[src/rtl/alu_if.sv]
// Operand/opcode bus between the controller and the 4-bit ALU.
// The controller drives the operands, opcode and strobe. The ALU returns the registered result.
interface alu_if;
  logic [3:0] in1;
  logic [3:0] in2;
  logic [2:0] s;
  logic       ld;
  logic [7:0] out;

  modport master (
    output in1,
    output in2,
    output s,
    output ld,
    input  out
  );

  modport slave (
    input  in1,
    input  in2,
    input  s,
    input  ld,
    output out
  );
endinterface

[src/rtl/alu.sv]
// 4-bit registered ALU with an 8-bit result.
// Opcodes 101/110 reuse out[3:0] as a loadable up/down counter, with the terminal-count flag in out[4].
module alu (
  input  logic clk,
  input  logic rst,
  alu_if.slave bus
);

  typedef enum logic [2:0] {
    OP_ADD  = 3'b000,
    OP_SUB  = 3'b001,
    OP_INC  = 3'b010,
    OP_DEC  = 3'b011,
    OP_CMP  = 3'b100,
    OP_UP   = 3'b101,
    OP_DOWN = 3'b110,
    OP_MUL2 = 3'b111
  } op_t;

  logic [7:0] out_reg;
  logic [7:0] out_next;
  logic [4:0] sum_next;
  logic [4:0] inc_next;
  logic [3:0] count_next;
  logic       gt_next;
  logic       lt_next;
  logic       eq_next;
  op_t        op;

  assign op = op_t'(bus.s);

  always_comb begin
    sum_next = {1'b0, bus.in1} + {1'b0, bus.in2};
    inc_next = {1'b0, bus.in1} + 5'd1;
    gt_next  = (bus.in1 > bus.in2);
    lt_next  = (bus.in1 < bus.in2);
    eq_next  = (bus.in1 == bus.in2);
  end

  // Counter modes always advance when ld is low. All other opcodes hold when ld is low.
  always_comb begin
    out_next   = out_reg;
    count_next = out_reg[3:0];
    case (op)
      OP_ADD:  if (bus.ld) out_next = {3'b000, sum_next};
      OP_SUB:  if (bus.ld) out_next = {4'h0, bus.in1 - bus.in2};
      OP_INC:  if (bus.ld) out_next = {3'b000, inc_next};
      OP_DEC:  if (bus.ld) out_next = {4'h0, bus.in1 - 4'd1};
      OP_CMP:  if (bus.ld) out_next = {5'b00000, gt_next, lt_next, eq_next};
      OP_MUL2: if (bus.ld) out_next = {3'b000, bus.in1, 1'b0};
      OP_UP: begin
        count_next = bus.ld ? bus.in1 : out_reg[3:0] + 4'd1;
        out_next   = {3'b000, (count_next == 4'hF), count_next};
      end
      OP_DOWN: begin
        count_next = bus.ld ? bus.in1 : out_reg[3:0] - 4'd1;
        out_next   = {3'b000, (count_next == 4'h0), count_next};
      end
      default: out_next = out_reg;
    endcase
  end

  always_ff @(posedge clk) begin
    if (rst) begin
      out_reg <= 8'h00;
    end else begin
      out_reg <= out_next;
    end
  end

  assign bus.out = out_reg;

endmodule

[src/flat_wrapper.sv]
// flat-port wrapper written by rule: the top's interface ports become plain ports
module alu_flat 
  (clk, rst, bus_in1, bus_in2, bus_s, bus_ld, bus_out);
  alu_if bus_i ();
  input  logic clk;
  input  logic rst;
  input wire logic [$bits(bus_i.in1)-1:0] bus_in1;
  input wire logic [$bits(bus_i.in2)-1:0] bus_in2;
  input wire logic [$bits(bus_i.s)-1:0] bus_s;
  input wire logic [$bits(bus_i.ld)-1:0] bus_ld;
  output wire logic [$bits(bus_i.out)-1:0] bus_out;
  assign bus_i.in1 = bus_in1;
  assign bus_i.in2 = bus_in2;
  assign bus_i.s = bus_s;
  assign bus_i.ld = bus_ld;
  assign bus_out = bus_i.out;
  alu u_core (.clk(clk), .rst(rst), .bus(bus_i));
endmodule
[config.mk]
export PLATFORM = asap7
export DESIGN_NAME = alu_flat
export DESIGN_NICKNAME = d
export VERILOG_FILES = /design/src/rtl/alu_if.sv /design/src/rtl/alu.sv /design/src/flat_wrapper.sv
export SDC_FILE = /design/constraint.sdc
export NUM_CORES = 1
export LEC_CHECK = 0
export ABC_AREA = 1
export ABC_CLOCK_PERIOD_IN_PS = 330
export BUFFER_PORTS_ARGS = -buffer_cell BUFx2_ASAP7_75t_R
export CORE_MARGIN = 2
export CORE_UTILIZATION = 40
export CORNER = TC
export DETAILED_ROUTE_END_ITERATION = 8
export GPL_TIMING_DRIVEN = 0
export PLACE_DENSITY = 0.62
export SKIP_CTS_REPAIR_TIMING = 1
export SLEW_MARGIN = 20
export SYNTH_ARGS = -nofsm -noshare
export SYNTH_HDL_FRONTEND = slang
export SYNTH_SLANG_ARGS = --single-unit
export TNS_END_PERCENT = 10
[constraint.sdc]
# times in ps, capacitances in fF
create_clock -name clk -period 330 [get_ports clk]
set_input_delay 49.5 -clock clk [delete_from_list [all_inputs] [get_ports clk]]
set_output_delay 49.5 -clock clk [all_outputs]
set_load 10 [all_outputs]
==> results of run 1 <==
routing by layer:
metal	wire, um	track usage
M2	134	0.0806
M3	174	0.0808
M4	23	0.0134
M5	11	0.0109
M6	0	0
M7	0	0
final timing paths:
kind	from	to	slack, ps
max	bus_s[0]	u_core.bus.out[1]	74
max reg2reg	u_core.bus.out[0]	u_core.bus.out[3]	95
min reg2reg	u_core.bus.out[4]	u_core.bus.out[4]	67
min	rst	u_core.bus.out[3]	44
cells in the final DEF, fill, tap and decap left out, types with 3 or more instances in the layout:
cell type  synthesis  layout
AND2x2             4       4
AND3x1             5       5
AO21x1            12      12
AOI21x1           17      17
BUFx2              3      19
BUFx4f             3       3
DFFHQNx1           5       5
FAx1               3       3
INVx1             22      22
INVx2              5       5
NAND2x1           26      26
NAND3x1            3       3
NOR2x1            20      20
OAI21x1           11      11
OR3x1              3       3
TIELOx1            1       3
XNOR2x2            4       4
XOR2x2             3       3
kinds of logic (layout without fill, tap and decap cells):
| logic type | after synthesis | count (layout) |
|---|---|---|
| AND/OR/NAND/NOR | 73 | 73 |
| AO/OA/AOI/OAI | 45 | 45 |
| buffers and inverters | 41 | 57 |
| XOR/XNOR | 7 | 7 |
| flip-flops | 5 | 5 |
| adder cells (fa/ha/maj) | 4 | 4 |
| other | 1 | 3 |
synth_stat cells:
| cell | n |
|---|---|
| AND3x2 | 2 |
| INVx3 | 1 |
| NAND2x1 | 26 |
| TIELOx1 | 1 |
| MAJx2 | 1 |
| NOR3x2 | 1 |
| AOI211x1 | 1 |
| DFFHQNx1 | 5 |
| INVx1 | 22 |
| BUFx6f | 2 |
| NAND3x1 | 3 |
| XNOR2x2 | 4 |
| AOI21x1 | 17 |
| OR2x2 | 2 |
| AO21x1 | 12 |
| BUFx4f | 3 |
| FAx1 | 3 |
| NOR3x1 | 2 |
| XOR2x2 | 3 |
| INVx8 | 1 |
| NOR2x1 | 20 |
| OR3x1 | 3 |
| BUFx2 | 3 |
| NOR2x2 | 2 |
| INVx2 | 5 |
| AND4x1 | 1 |
| AOI221x1 | 1 |
| AND3x1 | 5 |
| NAND2x2 | 1 |
| INVx4 | 1 |
| OA21x2 | 2 |
| BUFx12f | 1 |
| OAI21x1 | 11 |
| AND2x2 | 4 |
| BUFx3 | 2 |
| AND2x4 | 1 |
| OAI22x1 | 1 |
through the flow:
stage / instances / total power [W] / hold WS, ps
3_3_place_gp: 238 / 0.0000991 / 65.8
4_1_cts: 242 / 0.000119 / 43.5
6_report: 242 / 0.000118 / 43.6
5_1_grt: 242 / 0.000123 / 44.3
3_5_place_dp: 238 / 0.0000998 / 66.9
2_1_floorplan: 178 / 0.0000897 / 58.7
worst min-delay path: stages:
cell     delay (ps)
BUFx2            18
AO21x1           17
AOI21x1           7
power by group through the flow:
| stage | sequential, W | combinational [W] | clock (W) |
|---|---|---|---|
| floorplan | 0.0000223 | 0.0000674 | 0 |
| global placement | 0.0000224 | 0.0000766 | 0 |
| detailed placement | 0.0000225 | 0.0000774 | 0 |
| CTS | 0.0000220 | 0.0000774 | 0.0000197 |
| global route | 0.0000221 | 0.0000804 | 0.0000206 |
| finish | 0.0000220 | 0.0000768 | 0.0000196 |
area by class of cell:
type | count | area, sq um | area share
buffer | 11 | 1.30 | 0.0613
clock buffer | 4 | 0.292 | 0.0138
sequential | 5 | 1.46 | 0.0689
multi-input combinational | 129 | 14.1 | 0.669
tie | 3 | 0.131 | 0.00620
timing repair buffer | 12 | 0.875 | 0.0414
inverter | 30 | 1.56 | 0.0737
tap | 48 | 1.40 | 0.0662
==> summary.md, run 1 <==
| Metric | Value |
|---|---|
| Outcome | complete, no violations |
| Relative slew slack | 0.786 |
| Routed WL | ~340 um |
| Grt ovf | 0 |
| Detail Placement HPWL | around 320 um |
| Worst setup SP type | input port |
| Critical-path cell list | BUFx6f, NOR2x2, AOI21x1, INVx1, FAx1, AND2x2, AO21x1, OR3x1, NOR2x1, AOI21x1 |
| PwrDens | ~5600 nW/um^2 |
| CTS tree | done |
| Overall routing resource usage | 0.0386 |
| H-tree depth | 1 |
| Core ar. | roughly 43 sq um |
| Hold Crit Class | input port to flip-flop |
| Library cells used by synthesis | 37 |
| Max Clk Rate | about 3900 MHz |
| Synth top area cells | NAND2x1 (12%), AOI21x1 (11%), NOR2x1 (9.5%), DFFHQNx1 (7.9%), OAI21x1 (6.9%) |
| RePlAce Congestion | between 0.5 and 0.6 |
| TNS Setup | 0 ps |
| # IOs | 22 |
| Sw power | approximately 0.000057 W |
| Yosys reg bits | 5 |
| Residual DRC | 0 |
| Vias in the first global route | approximately 1,300 |
| Vias | 1,332 |
| Hold path depth | 3 |
| WP buf/inv | 2 |
| MaxCap Viol Count | 0 |
| Placement row count | 24 |
| Post-synthesis sequential area ratio | 0.0788 |
| Cells after Synth | between 150 and 200 |
| Clock slew seen by the registers of the worst setup and hold paths | between 10 and 15 ps |
| Root Driver | BUFx2 |
| Starting Density | 0.426 |
| Critical setup path kind | input port to flip-flop |
| Synth-to-layout area growth | 14.3% |
| Logic gate share of total power | 0.649 |
| Syn avg cell area | 0.105 sq um |
| FF-to-FF path depth | 9 |
| Setup slack after layout | around 74 ps |
| PortBufs | 12 |
| Die area | 117 sq um |
| Ant. Diodes | 0 |
| # fillers | 265 |
| Design Area, Final | approximately 21 sq um |
| XOR/XNOR share of the synthesized area | 0.0607 |
| Final hold viol count | 0 |
| DR pass1 iterations | 4 |
| Clock Sinks | 5 |
| Worst path top cell family by delay | simple AND/OR/NAND/NOR gates |
| Worst setup EP type | flip-flop |
| Simple-gate portion of the synthesized area | 0.391 |
| Final Setup Violations | 0 |
| Synthesized area | ~19 sq um |
| Crit-path max FO | 8 |
| Worst vdd ir | a little over 1 mV |
| Minimum clock period | between 200 and 300 ps |
| WP data required | about 360 ps |
| First-pass GRT wire length | a little under 600 um |
| Worst-skew pair later-pin latency | approximately 36 ps |
| Worst Skew | approximately 1.5 ps |
| Most common cell type on the critical path | AOI21x1 |
| CP Data Arrival Time | 286 ps |
| P_int | 0.0000614 W |
| Share of post-route cells with drive strength above 1 | 0.299 |
| Adder-Cell Fraction of Synth Area | 0.0402 |
| Largest area contributor in the netlist | NAND2x1 |
| Slew Viols, Final | 0 |
| Compound-Gate Fraction of Synth Area | 0.273 |
| Bufs on Longest Clock Path | 2 |
| Worst path max stage delay | approximately 46 ps |
| Synth top area share | 0.123 |
| Antenna Violating Nets Remaining | 0 |
| Number of cells on the critical path | 10 |
| Synthesis Warnings | 1 |
| Num CTS Buffers | 3 |
| Largest net degree at the start of global routing | 11 |
| Crit share post-route | 0.777 |
| RSZ-0062 raised after global routing | no |
| Initial drt markers | 25 |
| Sw Ratio | 0.482 |
| Clock power share | 0.165 |
| Worst slack, placed | approximately 29 ps |
| Largest register FFs | 5 |
| NumNets Final | between 200 and 250 |
| Transition time of the tightest slew-check pin | a little under 70 ps |
| Routed vias/inst | approximately 5.5 |
| Largest family of logic cells by synthesized area | simple AND/OR/NAND/NOR gates |
| Die width | 10.8 um |
| Placed Area | approximately 21 sq um |
| Reg power frac | 0.186 |
| Slowest CP cell | FAx1 |
| Vert. Die Dim | 10.8 um |
| Final core occ | 0.488 |
| Wire per inst | roughly 1.4 um |
| Leakage | around 15 nW |
(Power assumes the default switching activity.)
==> run 2, diff against run 1 <==
--- a/config.mk
+++ b/config.mk
@@ -6,7 +6,7 @@
 export NUM_CORES = 1
 export LEC_CHECK = 0
 export ABC_AREA = 1
-export ABC_CLOCK_PERIOD_IN_PS = 330
+export ABC_CLOCK_PERIOD_IN_PS = 250
 export BUFFER_PORTS_ARGS = -buffer_cell BUFx2_ASAP7_75t_R
 export CORE_MARGIN = 2
 export CORE_UTILIZATION = 40
==> constraint.sdc (replaced) <==
# times in ps, capacitances in fF
create_clock -name clk -period 250 [get_ports clk]
set_input_delay 37.5 -clock clk [delete_from_list [all_inputs] [get_ports clk]]
set_output_delay 37.5 -clock clk [all_outputs]
set_load 10 [all_outputs]
==> summary.md, run 2 (same netlist as run 1, synthesis figures left out) <==
| Metric | Value |
|---|---|
| Vias in the first global route | 1,302 (+0.62%) |
| Transition time of the tightest slew-check pin | 66.5 ps (-2.02 ps) |
| R2R Setup Slk | 17 ps (-78 ps) |
| Die width | 10.8 um (unchanged) |
| Routed WL | 334 um (-2.9%) |
| Setup slack after layout | 6.61 ps (-67.0 ps) |
| TNS Setup | 0 ps (unchanged) |
| Worst setup SP type | input port |
| Crit-path max FO | 4 (-4) |
| FF-to-FF path depth | 9 (unchanged) |
| Clock slew seen by the registers of the worst setup and hold paths | 12 ps (about the same) |
| Most frequent cells in the layout | NAND2x1 (26), INVx1 (22), NOR2x1 (19), BUFx2 (19), AOI21x1 (17) |
| Routed vias/inst | 5.44 (-1.1%) |
| Sw Ratio | 0.474 (-0.00743) |
| Critical setup path kind | input port to flip-flop |
| Worst vdd ir | 1.43 mV (+42%) |
| Hold path depth | 3 (unchanged) |
| Logic gate share of total power | 0.655 (+0.006) |
| Initial drt markers | 22 (-12%) |
| Outcome | complete, no violations |
| Slew Viols, Final | 0 (unchanged) |
| Wire per inst | 1.37 um (-3.3%) |
| Relative slew slack | 0.792 (+0.00631) |
| Root Driver | BUFx2 |
| Slowest CP cell | FAx1 |
| First-pass GRT wire length | 561 um (-4.4%) |
| Worst Skew | 1.24 ps (-0.277 ps) |
| Worst-skew pair later-pin latency | 36 ps (about the same) |
| Largest net degree at the start of global routing | 11 (unchanged) |
| Share of post-route cells with drive strength above 1 | 0.308 (+0.00872) |
| Hold wc startpoint | bus_in1[0] |
| Crit share post-route | 0.974 |
| Worst slack, placed | -46.7 ps (-75.3 ps) |
| Final Setup Violations | 0 (unchanged) |
| Most common cell after layout, fill and taps aside | NAND2x1 |
| Fin Hold WS | 30.6 ps (-13.0 ps) |
| Reg power frac | 0.181 (-0.005) |
| Worst path max stage delay | 62 ps (+16 ps) |
| Grt ovf | 0 (unchanged) |
| Detail Placement HPWL | 309 um (-2.2%) |
| CP Data Arrival Time | 267 ps (-19 ps) |
| Clock Sinks | 5 (unchanged) |
| Sw power | 0.0000759 W (+33%) |
| FF-to-FF Start | u_core.bus.out[0] |
| RePlAce Congestion | 0.541 (+2.4%) |
| Hold Crit Class | input port to flip-flop |
| H-tree depth | 1 (unchanged) |
| DR pass1 iterations | 2 (-2) |
| Residual DRC | 0 (unchanged) |
| Ant. Diodes | 0 (unchanged) |
| Largest register FFs | 5 (unchanged) |
| Overall routing resource usage | 0.0369 (-0.00172) |
| PwrDens | 7310 nW/um^2 (+31%) |
| Hold Path Sink | u_core.bus.out[1] |
| Worst path top cell family by delay | adder cells |
| # IOs | 22 (unchanged) |
| Final hold viol count | 0 (unchanged) |
| Core ar. | 43.4 sq um (unchanged) |
| Vias | 1,323 (-0.68%) |
| Synth-to-layout area growth | 18.3% |
| Vert. Die Dim | 10.8 um (unchanged) |
| RSZ-0062 raised after global routing | no |
| P_int | 0.0000841 W (+37%) |
| Bufs on Longest Clock Path | 2 (unchanged) |
| RR Endpoint | u_core.bus.out[3] |
| Worst setup EP type | flip-flop |
| Critical-path cell list | BUFx2, INVx1, NOR2x2, FAx1, FAx1, NOR2x1, AOI21x1, NAND2x1, NOR3x1, AOI21x1 |
| Num CTS Buffers | 3 (unchanged) |
| WP buf/inv | 2 (unchanged) |
| Minimum clock period | 243 ps |
| CTS tree | done |
| Clock power share | 0.163 (-0.002) |
| Max Clk Rate | a little over 4000 MHz |
| Placement row count | 24 (unchanged) |
| Starting Density | 0.426 (unchanged) |
| Die area | 117 sq um (unchanged) |
| Final core occ | 0.504 (+0.0168) |
| NumNets Final | 213 (+0.47%) |
| Leakage | 16.7 nW (+7.8%) |
| MaxCap Viol Count | 0 (unchanged) |
| Antenna Violating Nets Remaining | 0 (unchanged) |
| PortBufs | 12 (unchanged) |
| WP data required | 274 ps (-86 ps) |
-- run 2: stage by stage --
step	cells	instance area, sq um	total power [W]
2_1_floorplan	178	19.2	0.000122
3_3_place_gp	238	21.5	0.000134
3_5_place_dp	238	21.5	0.000135
4_1_cts	242	21.8	0.000161
5_1_grt	243	21.9	0.000167
6_report	243	21.9	0.000160
-- run 2: power groups by stage --
stage,combinational [W],sequential [W],clock [W]
floorplan,0.0000921,0.0000294,0
global placement,0.000104,0.0000296,0
detailed placement,0.000105,0.0000296,0
CTS,0.000105,0.0000290,0.0000263
global route,0.000110,0.0000292,0.0000277
finish,0.000105,0.0000290,0.0000262
-- run 2: how the worst max path moves through the flow --
stage,startpoint,cells past startpoint,slack [ps],end
floorplan,bus_s[2],10,-8,u_core.bus.out[1]
global placement,bus_in2[0],10,-45,u_core.bus.out[2]
CTS,bus_in2[0],10,-2,u_core.bus.out[2]
detailed placement,bus_in2[0],10,-47,u_core.bus.out[2]
finish,bus_in2[0],10,7,u_core.bus.out[2]
global route,bus_in2[0],10,0.6,u_core.bus.out[2]
-- run 2: worst reg2reg max path, stage delays in order, from the launching register on --
cell	delay, ps
DFFHQNx1	47
BUFx3	29
NAND2x2	20
INVx2	14
NAND2x1	17
AND3x1	31
NOR2x1	17
OAI21x1	17
NOR2x1	17
AOI21x1	12
-- run 2: layout make-up --
| class | count | area, sq um |
|---|---|---|
| repair buffers | 13 | 0.962 |
| inverters | 30 | 1.62 |
| plain buffers | 11 | 1.82 |
| multi-input cells | 129 | 14.2 |
| tie cells | 3 | 0.131 |
| flip-flops and latches | 5 | 1.46 |
| well taps | 48 | 1.40 |
| fillers | 271 | 21.5 |
| clock buffers | 4 | 0.292 |
-- run 2: per-layer routing --
metal	GRT usage	wire, um	up-vias	part of all wire
M6	0	0	0	0
M5	0.0138	15	2	0.045
M3	0.0798	170	45	0.51
M7	0	0	-	0
M1	-	-	581	-
M2	0.0735	126	682	0.38
M4	0.0103	21	13	0.063
==> run 3, diff against run 2 <==
--- a/config.mk
+++ b/config.mk
@@ -6,14 +6,14 @@
 export NUM_CORES = 1
 export LEC_CHECK = 0
 export ABC_AREA = 1
-export ABC_CLOCK_PERIOD_IN_PS = 250
+export ABC_CLOCK_PERIOD_IN_PS = 230
 export BUFFER_PORTS_ARGS = -buffer_cell BUFx2_ASAP7_75t_R
 export CORE_MARGIN = 2
 export CORE_UTILIZATION = 40
 export CORNER = TC
+export CTS_CLUSTER_DIAMETER = 5
 export DETAILED_ROUTE_END_ITERATION = 8
 export GPL_TIMING_DRIVEN = 0
-export PLACE_DENSITY = 0.62
 export SKIP_CTS_REPAIR_TIMING = 1
 export SLEW_MARGIN = 20
 export SYNTH_ARGS = -nofsm -noshare
==> constraint.sdc (replaced) <==
# times in ps, capacitances in fF
create_clock -name clk -period 230 [get_ports clk]
set_input_delay 34.5 -clock clk [delete_from_list [all_inputs] [get_ports clk]]
set_output_delay 34.5 -clock clk [all_outputs]
set_load 10 [all_outputs]
==> summary.md, run 3 (same netlist as run 1, synthesis figures left out) <==
| Metric | Value |
|---|---|
| Worst-skew pair later-pin latency | 36 ps (about the same) |
| Fin cells | 249 (+2.5%) |
| Minimum clock period | 226 ps |
| Wire per inst | 1.42 um (+3.1%) |
| Residual DRC | 0 (unchanged) |
| Overall routing resource usage | 0.0386 (+0.00172) |
| Hold path depth | 3 (unchanged) |
| Starting Density | 0.426 (unchanged) |
| Relative slew slack | 0.777 (-0.0148) |
| Final hold viol count | 0 (unchanged) |
| Critical-path cell list | BUFx6f, NAND2x2, INVx3, NAND2x2, AND3x1, NOR2x1, NAND2x1, NAND2x1, NAND2x1, AOI21x1 |
| Core ar. | 43.4 sq um (unchanged) |
| Worst path max stage delay | 52 ps (-10 ps) |
| CTS tree | done |
| Grt ovf | 0 (unchanged) |
| Final Setup Violations | 0 (unchanged) |
| Placed cells | 238 (unchanged) |
| Vias in the first global route | 1,361 (+4.5%) |
| # fillers | 263 (-3.0%) |
| RSZ-0062 raised after global routing | yes |
| Clock Sinks | 5 (unchanged) |
| Die area | 117 sq um (unchanged) |
| M4 WL | 21 um (unchanged) |
| RePlAce Congestion | 0.540 (-0.35%) |
| Ant. Diodes | 0 (unchanged) |
| Antenna Violating Nets Remaining | 0 (unchanged) |
| Slowest CP cell | DFFHQNx1 |
| Worst setup EP type | flip-flop |
| Synth-to-layout area growth | 23.6% |
| Share of post-route cells with drive strength above 1 | 0.343 (+0.0356) |
| WP data required | 261 ps (-13 ps) |
| Detail Placement HPWL | 313 um (+1.3%) |
| Largest register FFs | 5 (unchanged) |
| Num CTS Buffers | 3 (unchanged) |
| FF-to-FF path depth | 10 (+1) |
| H-tree depth | 1 (unchanged) |
| PwrDens | 7940 nW/um^2 (+8.6%) |
| Register area | 1.47 sq um (+1.0%) |
| Most common cell after layout, fill and taps aside | NAND2x1 |
| Worst path top cell family by delay | simple AND/OR/NAND/NOR gates |
| PortBufs | 12 (unchanged) |
| M3 WL | 180 um (+5.9%) |
| DR pass1 iterations | 2 (unchanged) |
| Max Clk Rate | 4430 MHz |
| MaxCap Viol Count | 0 (unchanged) |
| WP buf/inv | 2 (unchanged) |
| Worst Skew | 1.86 ps (+0.621 ps) |
| Largest net degree at the start of global routing | 11 (unchanged) |
| Outcome | complete, no violations |
| Initial drt markers | 15 (-32%) |
| Vias | 1,386 (+4.8%) |
| Crit-path max FO | 6 (+2) |
| Bufs on Longest Clock Path | 2 (unchanged) |
| Multi-input gate area | 14.3 sq um (+0.41%) |
| Critical setup path kind | flip-flop to flip-flop |
| Routed WL | 353 um (+5.7%) |
| CP Data Arrival Time | 256 ps (-11 ps) |
| Root Driver | BUFx2 |
| Hold Crit Class | input port to flip-flop |
| Most common cell type on the critical path | NAND2x1 |
| Leakage | 18.3 nW (+9.5%) |
| Worst vdd ir | 1.80 mV (+26%) |
| Die width | 10.8 um (unchanged) |
| Placement row count | 24 (unchanged) |
| WL M2 | 139 um (+10%) |
| First-pass GRT wire length | 589 um (+5.0%) |
| NumNets Final | 219 (+2.8%) |
| Final core occ | 0.527 (+0.0225) |
| Pwr Total | 0.000181 W (+13%) |
| Slew Viols, Final | 0 (unchanged) |
| Crit share post-route | 0.982 |
| Worst setup SP type | flip-flop |
| Vert. Die Dim | 10.8 um (unchanged) |
| # IOs | 22 (unchanged) |
| Transition time of the tightest slew-check pin | 71.3 ps (+4.74 ps) |
| Routed vias/inst | 5.57 (+2.2%) |
| Number of cells on the critical path | 10 (unchanged) |
| Clock slew seen by the registers of the worst setup and hold paths | 12 ps (about the same) |
| Most frequent cells in the layout | NAND2x1 (25), INVx1 (21), NOR2x1 (19) |
-- run 3: cell types whose count changed in the layout (fill, tap and decap cells not counted), sizes merged --
cell  change
BUF       +6
-- run 3: final timing paths --
| kind | start | to | slack [ps] |
|---|---|---|---|
| worst max-delay path | u_core.bus.out[0] | u_core.bus.out[4] | 4 |
| worst min-delay path | bus_in1[0] | u_core.bus.out[1] | 27 |
| worst min register to register | u_core.bus.out[4] | u_core.bus.out[4] | 67 |
| worst max register to register | u_core.bus.out[0] | u_core.bus.out[4] | 4 |
-- run 3: final cells by class --
type,instances,share of cell area
multi-input cells,129,0.624
plain buffers,11,0.0848
inverters,30,0.0740
repair buffers,19,0.0733
flip-flops and latches,5,0.0644
well taps,48,0.0612
clock buffers,4,0.0128
tie cells,3,0.00574
-- run 3: worst min-delay path: cells and delay by family --
family | cells | cell delay [ps]
compound gates | 2 | 25
buf+inv | 1 | 15
-- run 3: through the flow --
stage	setup WS [ps]	hold WS, ps	cell area (sq um)	setup TNS, ps
floorplan	-25.2	43.7	19.2	-92.7
global placement	-62.1	65.7	21.5	-161
detailed placement	-68.3	67.0	21.5	-171
CTS	-24.3	28.2	21.8	-50.2
global route	-6.18	28.2	22.9	-13.4
finish	4.19	26.7	22.9	0
-- run 3: report_power, final --
group | internal, W | switching (W) | total, W
logic | 0.0000499 | 0.0000714 | 0.000121
registers | 0.0000297 | 0.00000250 | 0.0000322
clock network | 0.0000174 | 0.0000105 | 0.0000279
-- run 3: layer usage --
| layer | global-route usage | share of wire |
|---|---|---|
| M2 | 0.0797 | 0.39 |
| M3 | 0.0819 | 0.51 |
| M4 | 0.0134 | 0.059 |
| M5 | 0.0106 | 0.034 |
| M6 | 0 | 0 |
| M7 | 0 | 0 |
